### config.mk
export PLATFORM = asap7
export DESIGN_NAME = bcd_scan_driver
export DESIGN_NICKNAME = d
export VERILOG_FILES = /design/src/rtl/bcd_scan_driver_pkg.sv /design/src/rtl/scan_prescaler.sv /design/src/rtl/bcd_scan_driver.sv
export SDC_FILE = /design/constraint.sdc
export NUM_CORES = 1
export LEC_CHECK = 0
export ABC_AREA = 1
export BUFFER_PORTS_ARGS = -buffer_cell BUFx2_ASAP7_75t_R
export CAP_MARGIN = 20
export CORE_MARGIN = 0.75
export CORE_UTILIZATION = 57
export CORNER = BC
export CTS_CLUSTER_DIAMETER = 8
export DETAILED_ROUTE_END_ITERATION = 10
export HOLD_SLACK_MARGIN = 8.0
export PLACE_DENSITY = 0.87
export SLEW_MARGIN = 10
export SYNTH_ARGS = -nofsm -noshare
export SYNTH_HDL_FRONTEND = slang
export SYNTH_SLANG_ARGS = --single-unit
### constraint.sdc
# times in ps, capacitances in fF
create_clock -name clk -period 420 [get_ports clk]
set_input_delay 63 -clock clk [delete_from_list [all_inputs] [get_ports clk]]
set_output_delay 63 -clock clk [all_outputs]
set_load 2 [all_outputs]
### src/rtl/bcd_scan_driver_pkg.sv
// Shared display constants for the multiplexed BCD scan driver and the
// seven-segment decoder downstream of it.
package bcd_scan_driver_pkg;

   localparam logic [3:0] BLANK_CODE         = 4'hF;
   localparam int         DEFAULT_NUM_DIGITS = 4;
   localparam int         DEFAULT_SCAN_DIV   = 1000;

   // A zero nibble is blankable only when every nibble above it is also zero.
   function automatic logic nibble_is_zero(input logic [3:0] nib);
      return (nib == 4'h0);
   endfunction

endpackage

### src/rtl/scan_prescaler.sv
// Digit-dwell prescaler: counts 0..SCAN_DIV-1 and wraps; tick_o is high
// for the single cycle in which the count sits at SCAN_DIV-1.
module scan_prescaler
   import bcd_scan_driver_pkg::*;
#(
   parameter int SCAN_DIV = DEFAULT_SCAN_DIV
) (
   input  logic clk_i,
   input  logic rst_ni,
   output logic tick_o
);

   localparam int            CW   = (SCAN_DIV > 1) ? $clog2(SCAN_DIV) : 1;
   localparam logic [CW-1:0] LAST = CW'(SCAN_DIV - 1);

   logic [CW-1:0] count_q;
   logic [CW-1:0] count_d;

   always_comb begin
      count_d = (count_q == LAST) ? '0 : count_q + CW'(1);
   end

   always_ff @(posedge clk_i) begin
      if (!rst_ni) begin
         count_q <= '0;
      end else begin
         count_q <= count_d;
      end
   end

   assign tick_o = (count_q == LAST);

endmodule

### src/rtl/bcd_scan_driver.sv
// Multiplexed BCD display scanner with frame-synchronous double buffering
// and optional leading-zero blanking; all outputs are registered.
module bcd_scan_driver
   import bcd_scan_driver_pkg::*;
#(
   parameter int NUM_DIGITS = DEFAULT_NUM_DIGITS,
   parameter int SCAN_DIV   = DEFAULT_SCAN_DIV
) (
   input  logic                    clk,
   input  logic                    rst_n,
   input  logic                    load,
   input  logic [4*NUM_DIGITS-1:0] digits_in,
   input  logic                    lz_blank,
   output logic [3:0]              bcd_out,
   output logic [NUM_DIGITS-1:0]   digit_en,
   output logic                    frame_done
);

   localparam int            IW       = (NUM_DIGITS > 1) ? $clog2(NUM_DIGITS) : 1;
   localparam int            DW       = 4 * NUM_DIGITS;
   localparam logic [IW-1:0] LAST_IDX = IW'(NUM_DIGITS - 1);

   logic                  tick;
   logic                  boundary;
   logic [IW-1:0]         idx_q,      idx_d;
   logic [DW-1:0]         active_q,   active_d;
   logic [DW-1:0]         pending_q,  pending_d;
   logic                  pend_vld_q, pend_vld_d;
   logic [3:0]            bcd_q,      bcd_d;
   logic [NUM_DIGITS-1:0] en_q,       en_d;
   logic                  done_q,     done_d;
   logic [NUM_DIGITS-1:0] lead_zero;

   scan_prescaler #(
      .SCAN_DIV (SCAN_DIV)
   ) u_prescaler (
      .clk_i  (clk),
      .rst_ni (rst_n),
      .tick_o (tick)
   );

   // The boundary is the tick that wraps the index; the outputs registered
   // at that edge are the first cycle of the new frame.
   assign boundary = tick && (idx_q == LAST_IDX);

   always_comb begin
      idx_d = idx_q;
      if (tick) begin
         idx_d = (idx_q == LAST_IDX) ? '0 : idx_q + IW'(1);
      end
   end

   always_comb begin
      active_d   = active_q;
      pending_d  = pending_q;
      pend_vld_d = pend_vld_q;
      if (boundary) begin
         if (load) begin
            active_d   = digits_in;
            pend_vld_d = 1'b0;
         end else if (pend_vld_q) begin
            active_d   = pending_q;
            pend_vld_d = 1'b0;
         end
      end else if (load) begin
         pending_d  = digits_in;
         pend_vld_d = 1'b1;
      end
   end

   // Scan from the top nibble down; digit 0 is never marked as a leading zero.
   always_comb begin
      logic zero_above;
      zero_above = 1'b1;
      lead_zero  = '0;
      for (int i = NUM_DIGITS - 1; i >= 0; i--) begin
         zero_above = zero_above && nibble_is_zero(active_d[4*i +: 4]);
         if (i != 0) begin
            lead_zero[i] = zero_above;
         end
      end
   end

   always_comb begin
      bcd_d = BLANK_CODE;
      for (int i = 0; i < NUM_DIGITS; i++) begin
         if (idx_d == IW'(i)) begin
            bcd_d = (lz_blank && lead_zero[i]) ? BLANK_CODE : active_d[4*i +: 4];
         end
      end
   end

   assign en_d   = NUM_DIGITS'(1) << idx_d;
   assign done_d = boundary;

   always_ff @(posedge clk) begin
      if (!rst_n) begin
         idx_q      <= '0;
         active_q   <= {NUM_DIGITS{BLANK_CODE}};
         pending_q  <= '0;
         pend_vld_q <= 1'b0;
         bcd_q      <= BLANK_CODE;
         en_q       <= NUM_DIGITS'(1);
         done_q     <= 1'b0;
      end else begin
         idx_q      <= idx_d;
         active_q   <= active_d;
         pending_q  <= pending_d;
         pend_vld_q <= pend_vld_d;
         bcd_q      <= bcd_d;
         en_q       <= en_d;
         done_q     <= done_d;
      end
   end

   assign bcd_out    = bcd_q;
   assign digit_en   = en_q;
   assign frame_done = done_q;

endmodule
==> impl_metrics.env, run 1 <==
export IMPL_grtUsageTotal=0.0845
export IMPL_drt_iter0_drc=56
export IMPL_critPathMaxFanout=15
export IMPL_drc=0
export IMPL_worst_setup_path_start_kind="register"
export IMPL_synth_top_cell_area_share=0.364
export IMPL_synth_area_top_cells="DFFHQNx1 36%, OAI21x1 7.8%, NAND2x1 7.3%"
export IMPL_fin_nets=391
export IMPL_die_area_um2=104
export IMPL_vias_per_cell=6.32
export IMPL_core_area_um2=75.1
export IMPL_hpwlAfterDp_um=525
export IMPL_fmaxAchievable_mhz=3460
export IMPL_synth_async_reset_ratio=0
export IMPL_skew_ps=4.67
export IMPL_cts_tree="done"
export IMPL_yosysWarnings=1
export IMPL_maxCapViolCount=0
export IMPL_drive_gt1_frac=0.274
export IMPL_hold_path_startpoint="digits_in[15]"
export IMPL_p_leak_nw=28.1
export IMPL_finalMaxSlewViolations=0
export IMPL_regToRegSetupSlack_ps=131
export IMPL_setup_tns_ps=0
export IMPL_netSwitchingPower_mw=0.0905
export IMPL_area_delta_synth_final_pct=8.59
export IMPL_p_int_mw=0.253
export IMPL_comb_power_share=0.115
export IMPL_clk_latency_ps=43
export IMPL_synth_top_cell_by_area="DFFHQNx1"
export IMPL_p_sw_frac=0.264
export IMPL_place_ws_ps=126
export IMPL_seqPwrFrac=0.590
export IMPL_worst_pin_slew_ps=108
export IMPL_final_core_util=0.626
export IMPL_place_gp_congestion=0.548
export IMPL_io_pins=29
export IMPL_cts_resized=0
export IMPL_setup_worst_path_start="u_prescaler.count_q[0]"
export IMPL_r2r_cells=12
export IMPL_chipWidth_um=10.2
export IMPL_reg2reg_from="u_prescaler.count_q[0]"
export IMPL_grt_pass1_vias=2641
export IMPL_ctsLongestPathBuffers=2
export IMPL_cts_inserted_buffers=5
export IMPL_status="completed"
export IMPL_avgSynthCellArea_um2=0.125
export IMPL_antenna_left=0
export IMPL_setup_violations_final=0
export IMPL_cts_sinks=54
export IMPL_path_clk_slew_ps=36
export IMPL_h_tree_depth=2
export IMPL_firstDrtPassIters=3
export IMPL_start_util=0.576
export IMPL_grt_overflow=0
export IMPL_synth_cell_types=31
export IMPL_hold_depth=2
export IMPL_timing_final_ws_setup_ps=131
export IMPL_postCtsSetupBuffers=0
export IMPL_grt_pass1_wl_mm=1.13
export IMPL_synth_cells=347
export IMPL_power_density_mw_per_mm2=7300
export IMPL_diodes=0
export IMPL_ys_ff_latch=54
export IMPL_syn_area_um2=43.3
export IMPL_rsz0062_at_grt="false"
export IMPL_ys_seq_area_frac=0.364
export IMPL_final_common_cell="DFFHQNx1"
export IMPL_synth_nets=367
export IMPL_wirelength_um=663
export IMPL_final_cell_mix="54 x DFFHQNx1, 46 x INVx1, 36 x NAND2x1, 34 x BUFx2, 33 x NOR2x1"
export IMPL_hold_path_class="in2reg"
export IMPL_crit_path_end_kind="register"
export IMPL_vias=2755
export IMPL_relSlewSlack=0.663
export IMPL_fin_crit_ps=289
export IMPL_die_y_um=10.2
export IMPL_fin_crit_sh=0.687
export IMPL_wl_per_cell_um=1.52
export IMPL_hold_violations=0
export IMPL_pwr_share_clk=0.296
export IMPL_ys_dominant_reg_cell="DFFHQNx1"
export IMPL_io_buffers=28
export IMPL_holdBufCountCts=0
export IMPL_clockRootBuffer="BUFx2"
export IMPL_crit_arrival_ps=321
export IMPL_rows=32
export IMPL_cp_required_ps=452
export IMPL_critPathKind="reg2reg"
export IMPL_grt_max_degree=25
export IMPL_peakVddDrop_uv=1820
==> sequential cells by signal (all words and copies together), names as in the netlist <==
signal and cells:
active_q 16, pending_q 16, u_prescaler.count_q 10, bcd_out 4, digit_en 4, idx_q 2
frame_done 1, pend_vld_q 1
==> metrics by stage <==
| step | hold slack, ps | instance area (um2) | std cells | power (mW) |
|---|---|---|---|---|
| finish | 32.3 | 47.0 | 436 | 0.343 |
| detailed placement | 35.5 | 46.2 | 428 | 0.249 |
| CTS | 32.1 | 47.0 | 436 | 0.344 |
| floorplan | 33.8 | 43.3 | 347 | 0.243 |
| global route | 30.2 | 47.0 | 436 | 0.351 |
| global placement | 34.7 | 46.2 | 428 | 0.249 |
==> worst paths after layout <==
path | end
max | bcd_out[3]
min | pending_q[15]
max reg2reg | bcd_out[3]
min reg2reg | pending_q[1]
==> layer usage <==
| layer | vias up | wire (um) | share of wire | GRT usage |
|---|---|---|---|---|
| M1 | 1159 | - | - | - |
| M5 | 0 | 10 | 0.015 | 0.0129 |
| M7 | - | 0 | 0 | 0 |
| M6 | 0 | 0 | 0 | 0 |
| M3 | 122 | 343 | 0.52 | 0.180 |
| M4 | 20 | 47 | 0.071 | 0.0188 |
| M2 | 1454 | 262 | 0.40 | 0.195 |
==> cells in the mapped netlist, types with 5 or more instances <==
cell      count
INVx1        46
BUFx2         8
NAND3x1       7
INVx2         6
NAND2x1      36
AO22x1        6
OA21x2       15
NOR2x2        7
OR2x2         7
OAI21x1      29
NOR2x1       33
DFFHQNx1     54
AOI21x1      19
AND2x2       14
AND3x1       13
AO21x1       21
NAND2x2       5
==> kinds of logic (layout without fill, tap and decap cells) <==
kind of cell | Yosys count | count (layout) | synth area share
buffers and inverters | 66 | 91 | 0.0829
flip-flops | 54 | 54 | 0.364
AO/OA/AOI/OAI | 99 | 99 | 0.251
XOR/XNOR | 2 | 2 | 0.00741
AND/OR/NAND/NOR | 126 | 126 | 0.295
==> power by group through the flow <==
stage | combinational (mW) | clock (mW) | sequential, mW
floorplan | 0.0346 | 0 | 0.208
global placement | 0.0391 | 0 | 0.209
detailed placement | 0.0395 | 0 | 0.210
CTS | 0.0396 | 0.102 | 0.202
global route | 0.0417 | 0.106 | 0.203
finish | 0.0394 | 0.101 | 0.202
==> worst max-delay path: stages (launching register included) <==
cell,delay [ps]
DFFHQNx1,53
NOR2x2,19
NAND3x2,16
NOR2x2,30
NAND2x2,40
INVx4,17
NAND2x2,18
AOI21x1,15
NOR2x1,14
NAND2x2,12
OAI21x1,13
AOI21x1,9
OAI21x1,9
==> final cells by class <==
class,instances,area (um2)
clock buffers,7,0.671
multi-input cells,227,23.9
well taps,64,1.87
repair buffers,28,2.04
clock inverters,1,0.102
fillers,416,28.1
flip-flops and latches,54,15.7
inverters,55,2.62
Power figures use the tool's default switching activity.
==> inputs of run 2 (changes only) <==
--- a/config.mk
+++ b/config.mk
@@ -9,7 +9,7 @@
 export BUFFER_PORTS_ARGS = -buffer_cell BUFx2_ASAP7_75t_R
 export CAP_MARGIN = 20
 export CORE_MARGIN = 0.75
-export CORE_UTILIZATION = 57
+export CORE_UTILIZATION = 54
 export CORNER = BC
 export CTS_CLUSTER_DIAMETER = 8
 export DETAILED_ROUTE_END_ITERATION = 10
==> constraint.sdc (replaced) <==
# times in ps, capacitances in fF
create_clock -name clk -period 235 [get_ports clk]
set_input_delay 35.25 -clock clk [delete_from_list [all_inputs] [get_ports clk]]
set_output_delay 35.25 -clock clk [all_outputs]
set_load 2 [all_outputs]
==> run 2 against run 1 <==
  * Register-to-register slack got worse by 130 ps
  * Non-clock buffer count grew 46
  * Hold slack got worse by 21 ps
  * Setup slack got worse by 130 ps
  * First-iteration DRC count shrank 54%
  * Via count increased by 8.7%
  * Combinational power increased by 110%
  * Critical path type unchanged
==> impl_metrics.env, run 2 (synthesized netlist as in run 1, its figures left out) <==
export IMPL_relSlewSlack=0.811
export IMPL_regToRegSetupSlack_ps=0.8
export IMPL_pwr_share_clk=0.258
export IMPL_grt_max_degree=20
export IMPL_wl_per_cell_um=1.54
export IMPL_ctsLongestPathBuffers=2
export IMPL_grt_pass1_wl_mm=1.25
export IMPL_hold_path_class="in2reg"
export IMPL_drc=0
export IMPL_finalMaxSlewViolations=0
export IMPL_crit_chain="INVx2 -> NOR2x1 -> NAND3x1 -> NOR2x2 -> NAND2x2 -> BUFx6f -> OAI21x1 -> NOR2x2 -> NAND3x2 -> AO21x1 -> NAND3x1"
export IMPL_cts_inserted_buffers=5
export IMPL_antenna_left=0
export IMPL_setup_violations_final=0
export IMPL_design_area_um2=51.2
export IMPL_core_area_um2=77.0
export IMPL_io_buffers=28
export IMPL_die_y_um=10.5
export IMPL_endpoint="bcd_out[1]"
export IMPL_path_delay_family="simple AND/OR/NAND/NOR gates"
export IMPL_fin_crit_ps=234
export IMPL_comb_power_share=0.139
export IMPL_power_mw=0.596
export IMPL_critPathKind="reg2reg"
export IMPL_fmaxAchievable_mhz=4270
export IMPL_maxCapViolCount=0
export IMPL_crit_path_end_kind="register"
export IMPL_r2r_end="bcd_out[1]"
export IMPL_io_pins=29
export IMPL_final_common_cell="DFFHQNx1"
export IMPL_critPathMaxFanout=7
export IMPL_grt_overflow=0
export IMPL_skew_ps=4.68
export IMPL_cp_required_ps=268
export IMPL_place_area_um2=48.4
export IMPL_nFillCells=373
export IMPL_cts_tree="done"
export IMPL_reg_top3="active_q x16, pending_q x16, u_prescaler.count_q x10"
export IMPL_wl_m4_um=46
export IMPL_p_int_mw=0.434
export IMPL_final_cell_mix="54 x DFFHQNx1, 44 x INVx1, 40 x BUFx2, 36 x BUFx3, 34 x NAND2x1"
export IMPL_hold_violations=0
export IMPL_wl_m3_um=381
export IMPL_cp_depth=11
export IMPL_diodes=0
export IMPL_max_stage_delay_ps=46
export IMPL_setup_worst_path_start="u_prescaler.count_q[4]"
export IMPL_p_sw_frac=0.272
export IMPL_place_gp_congestion=0.567
export IMPL_die_area_um2=109
export IMPL_peakVddDrop_uv=3780
export IMPL_fin_crit_sh=0.997
export IMPL_drt_iter0_drc=26
export IMPL_clk_latency_ps=43
export IMPL_hpwlAfterDp_um=572
export IMPL_firstDrtPassIters=2
export IMPL_fin_nets=437
export IMPL_status="completed"
export IMPL_crit_arrival_ps=267
export IMPL_vias=2996
export IMPL_worst_setup_path_start_kind="register"
export IMPL_netSwitchingPower_mw=0.162
export IMPL_h_tree_depth=2
export IMPL_start_util=0.562
export IMPL_reg2reg_from="u_prescaler.count_q[4]"
export IMPL_p_leak_nw=33.4
export IMPL_setup_tns_ps=0
export IMPL_drive_gt1_frac=0.366
export IMPL_seqPwrFrac=0.603
export IMPL_clockRootBuffer="BUFx2"
export IMPL_final_core_util=0.665
export IMPL_chipWidth_um=10.5
export IMPL_hold_slack_ps=11.7
export IMPL_cts_sinks=54
export IMPL_power_density_mw_per_mm2=11600
export IMPL_worst_pin_slew_ps=60.4
export IMPL_grt_pass1_vias=2897
export IMPL_area_delta_synth_final_pct=18.4
export IMPL_m2_length_um=300
export IMPL_r2r_cells=11
export IMPL_rows=32
export IMPL_vias_per_cell=6.22
export IMPL_crit_slowest_cell="DFFHQNx1"
export IMPL_path_clk_slew_ps=36
export IMPL_grtUsageTotal=0.0873
export IMPL_wirelength_um=744
export IMPL_cp_num_buf_inv=2
export IMPL_rsz0062_at_grt="true"
==> run 2: repair_timing <==
item                                    in CTS  in global routing
pin swaps                                    4                 16
hold endpoints to repair                     5                  0
resized for setup                            0                  5
setup buffers                                6                 13
endpoints found under the setup margin       4                  4
gates cloned                                 0                  0
hold buffers                                 5                  0
==> run 2: worst min path at each step <==
stage	startpoint	end	slack (ps)	cells after the start
floorplan	rst_n	active_q[15]	33	1
global placement	pending_q[7]	pending_q[7]	34	1
detailed placement	pending_q[2]	pending_q[2]	35	1
CTS	digits_in[5]	pending_q[5]	11	2
global route	digits_in[5]	pending_q[5]	10	2
finish	digits_in[5]	pending_q[5]	12	2
==> run 2: metrics by stage <==
step / instances / setup slack, ps
3_5_place_dp: 450 / -2.63
2_1_floorplan: 347 / -1.97
5_1_grt: 482 / -9.67
6_report: 482 / 0.807
4_1_cts: 469 / -0.696
3_3_place_gp: 450 / 0.505
==> run 2: cell type report <==
| cell class | instances | area (um2) | share of cell area |
|---|---|---|---|
| multi-input combinational | 227 | 24.1 | 0.471 |
| sequential | 54 | 15.7 | 0.307 |
| timing repair buffer | 74 | 6.25 | 0.122 |
| inverter | 55 | 2.65 | 0.0518 |
| tap | 64 | 1.87 | 0.0364 |
| clock buffer | 7 | 0.510 | 0.00996 |
| clock inverter | 1 | 0.0729 | 0.00142 |
==> run 2: power by group through the flow <==
stage / logic, mW / registers (mW) / clock network (mW)
finish: 0.0830 / 0.360 / 0.154
global route: 0.0872 / 0.360 / 0.163
CTS: 0.0824 / 0.360 / 0.154
detailed placement: 0.0796 / 0.373 / 0
global placement: 0.0789 / 0.373 / 0
floorplan: 0.0618 / 0.372 / 0
==> run 2: layer usage <==
metal / part of all wire / vias up / GRT usage
M1: - / 1251 / -
M2: 0.40 / 1619 / 0.197
M3: 0.51 / 107 / 0.181
M4: 0.062 / 19 / 0.0239
M5: 0.022 / 0 / 0.0211
M6: 0 / 0 / 0
M7: 0 / - / 0
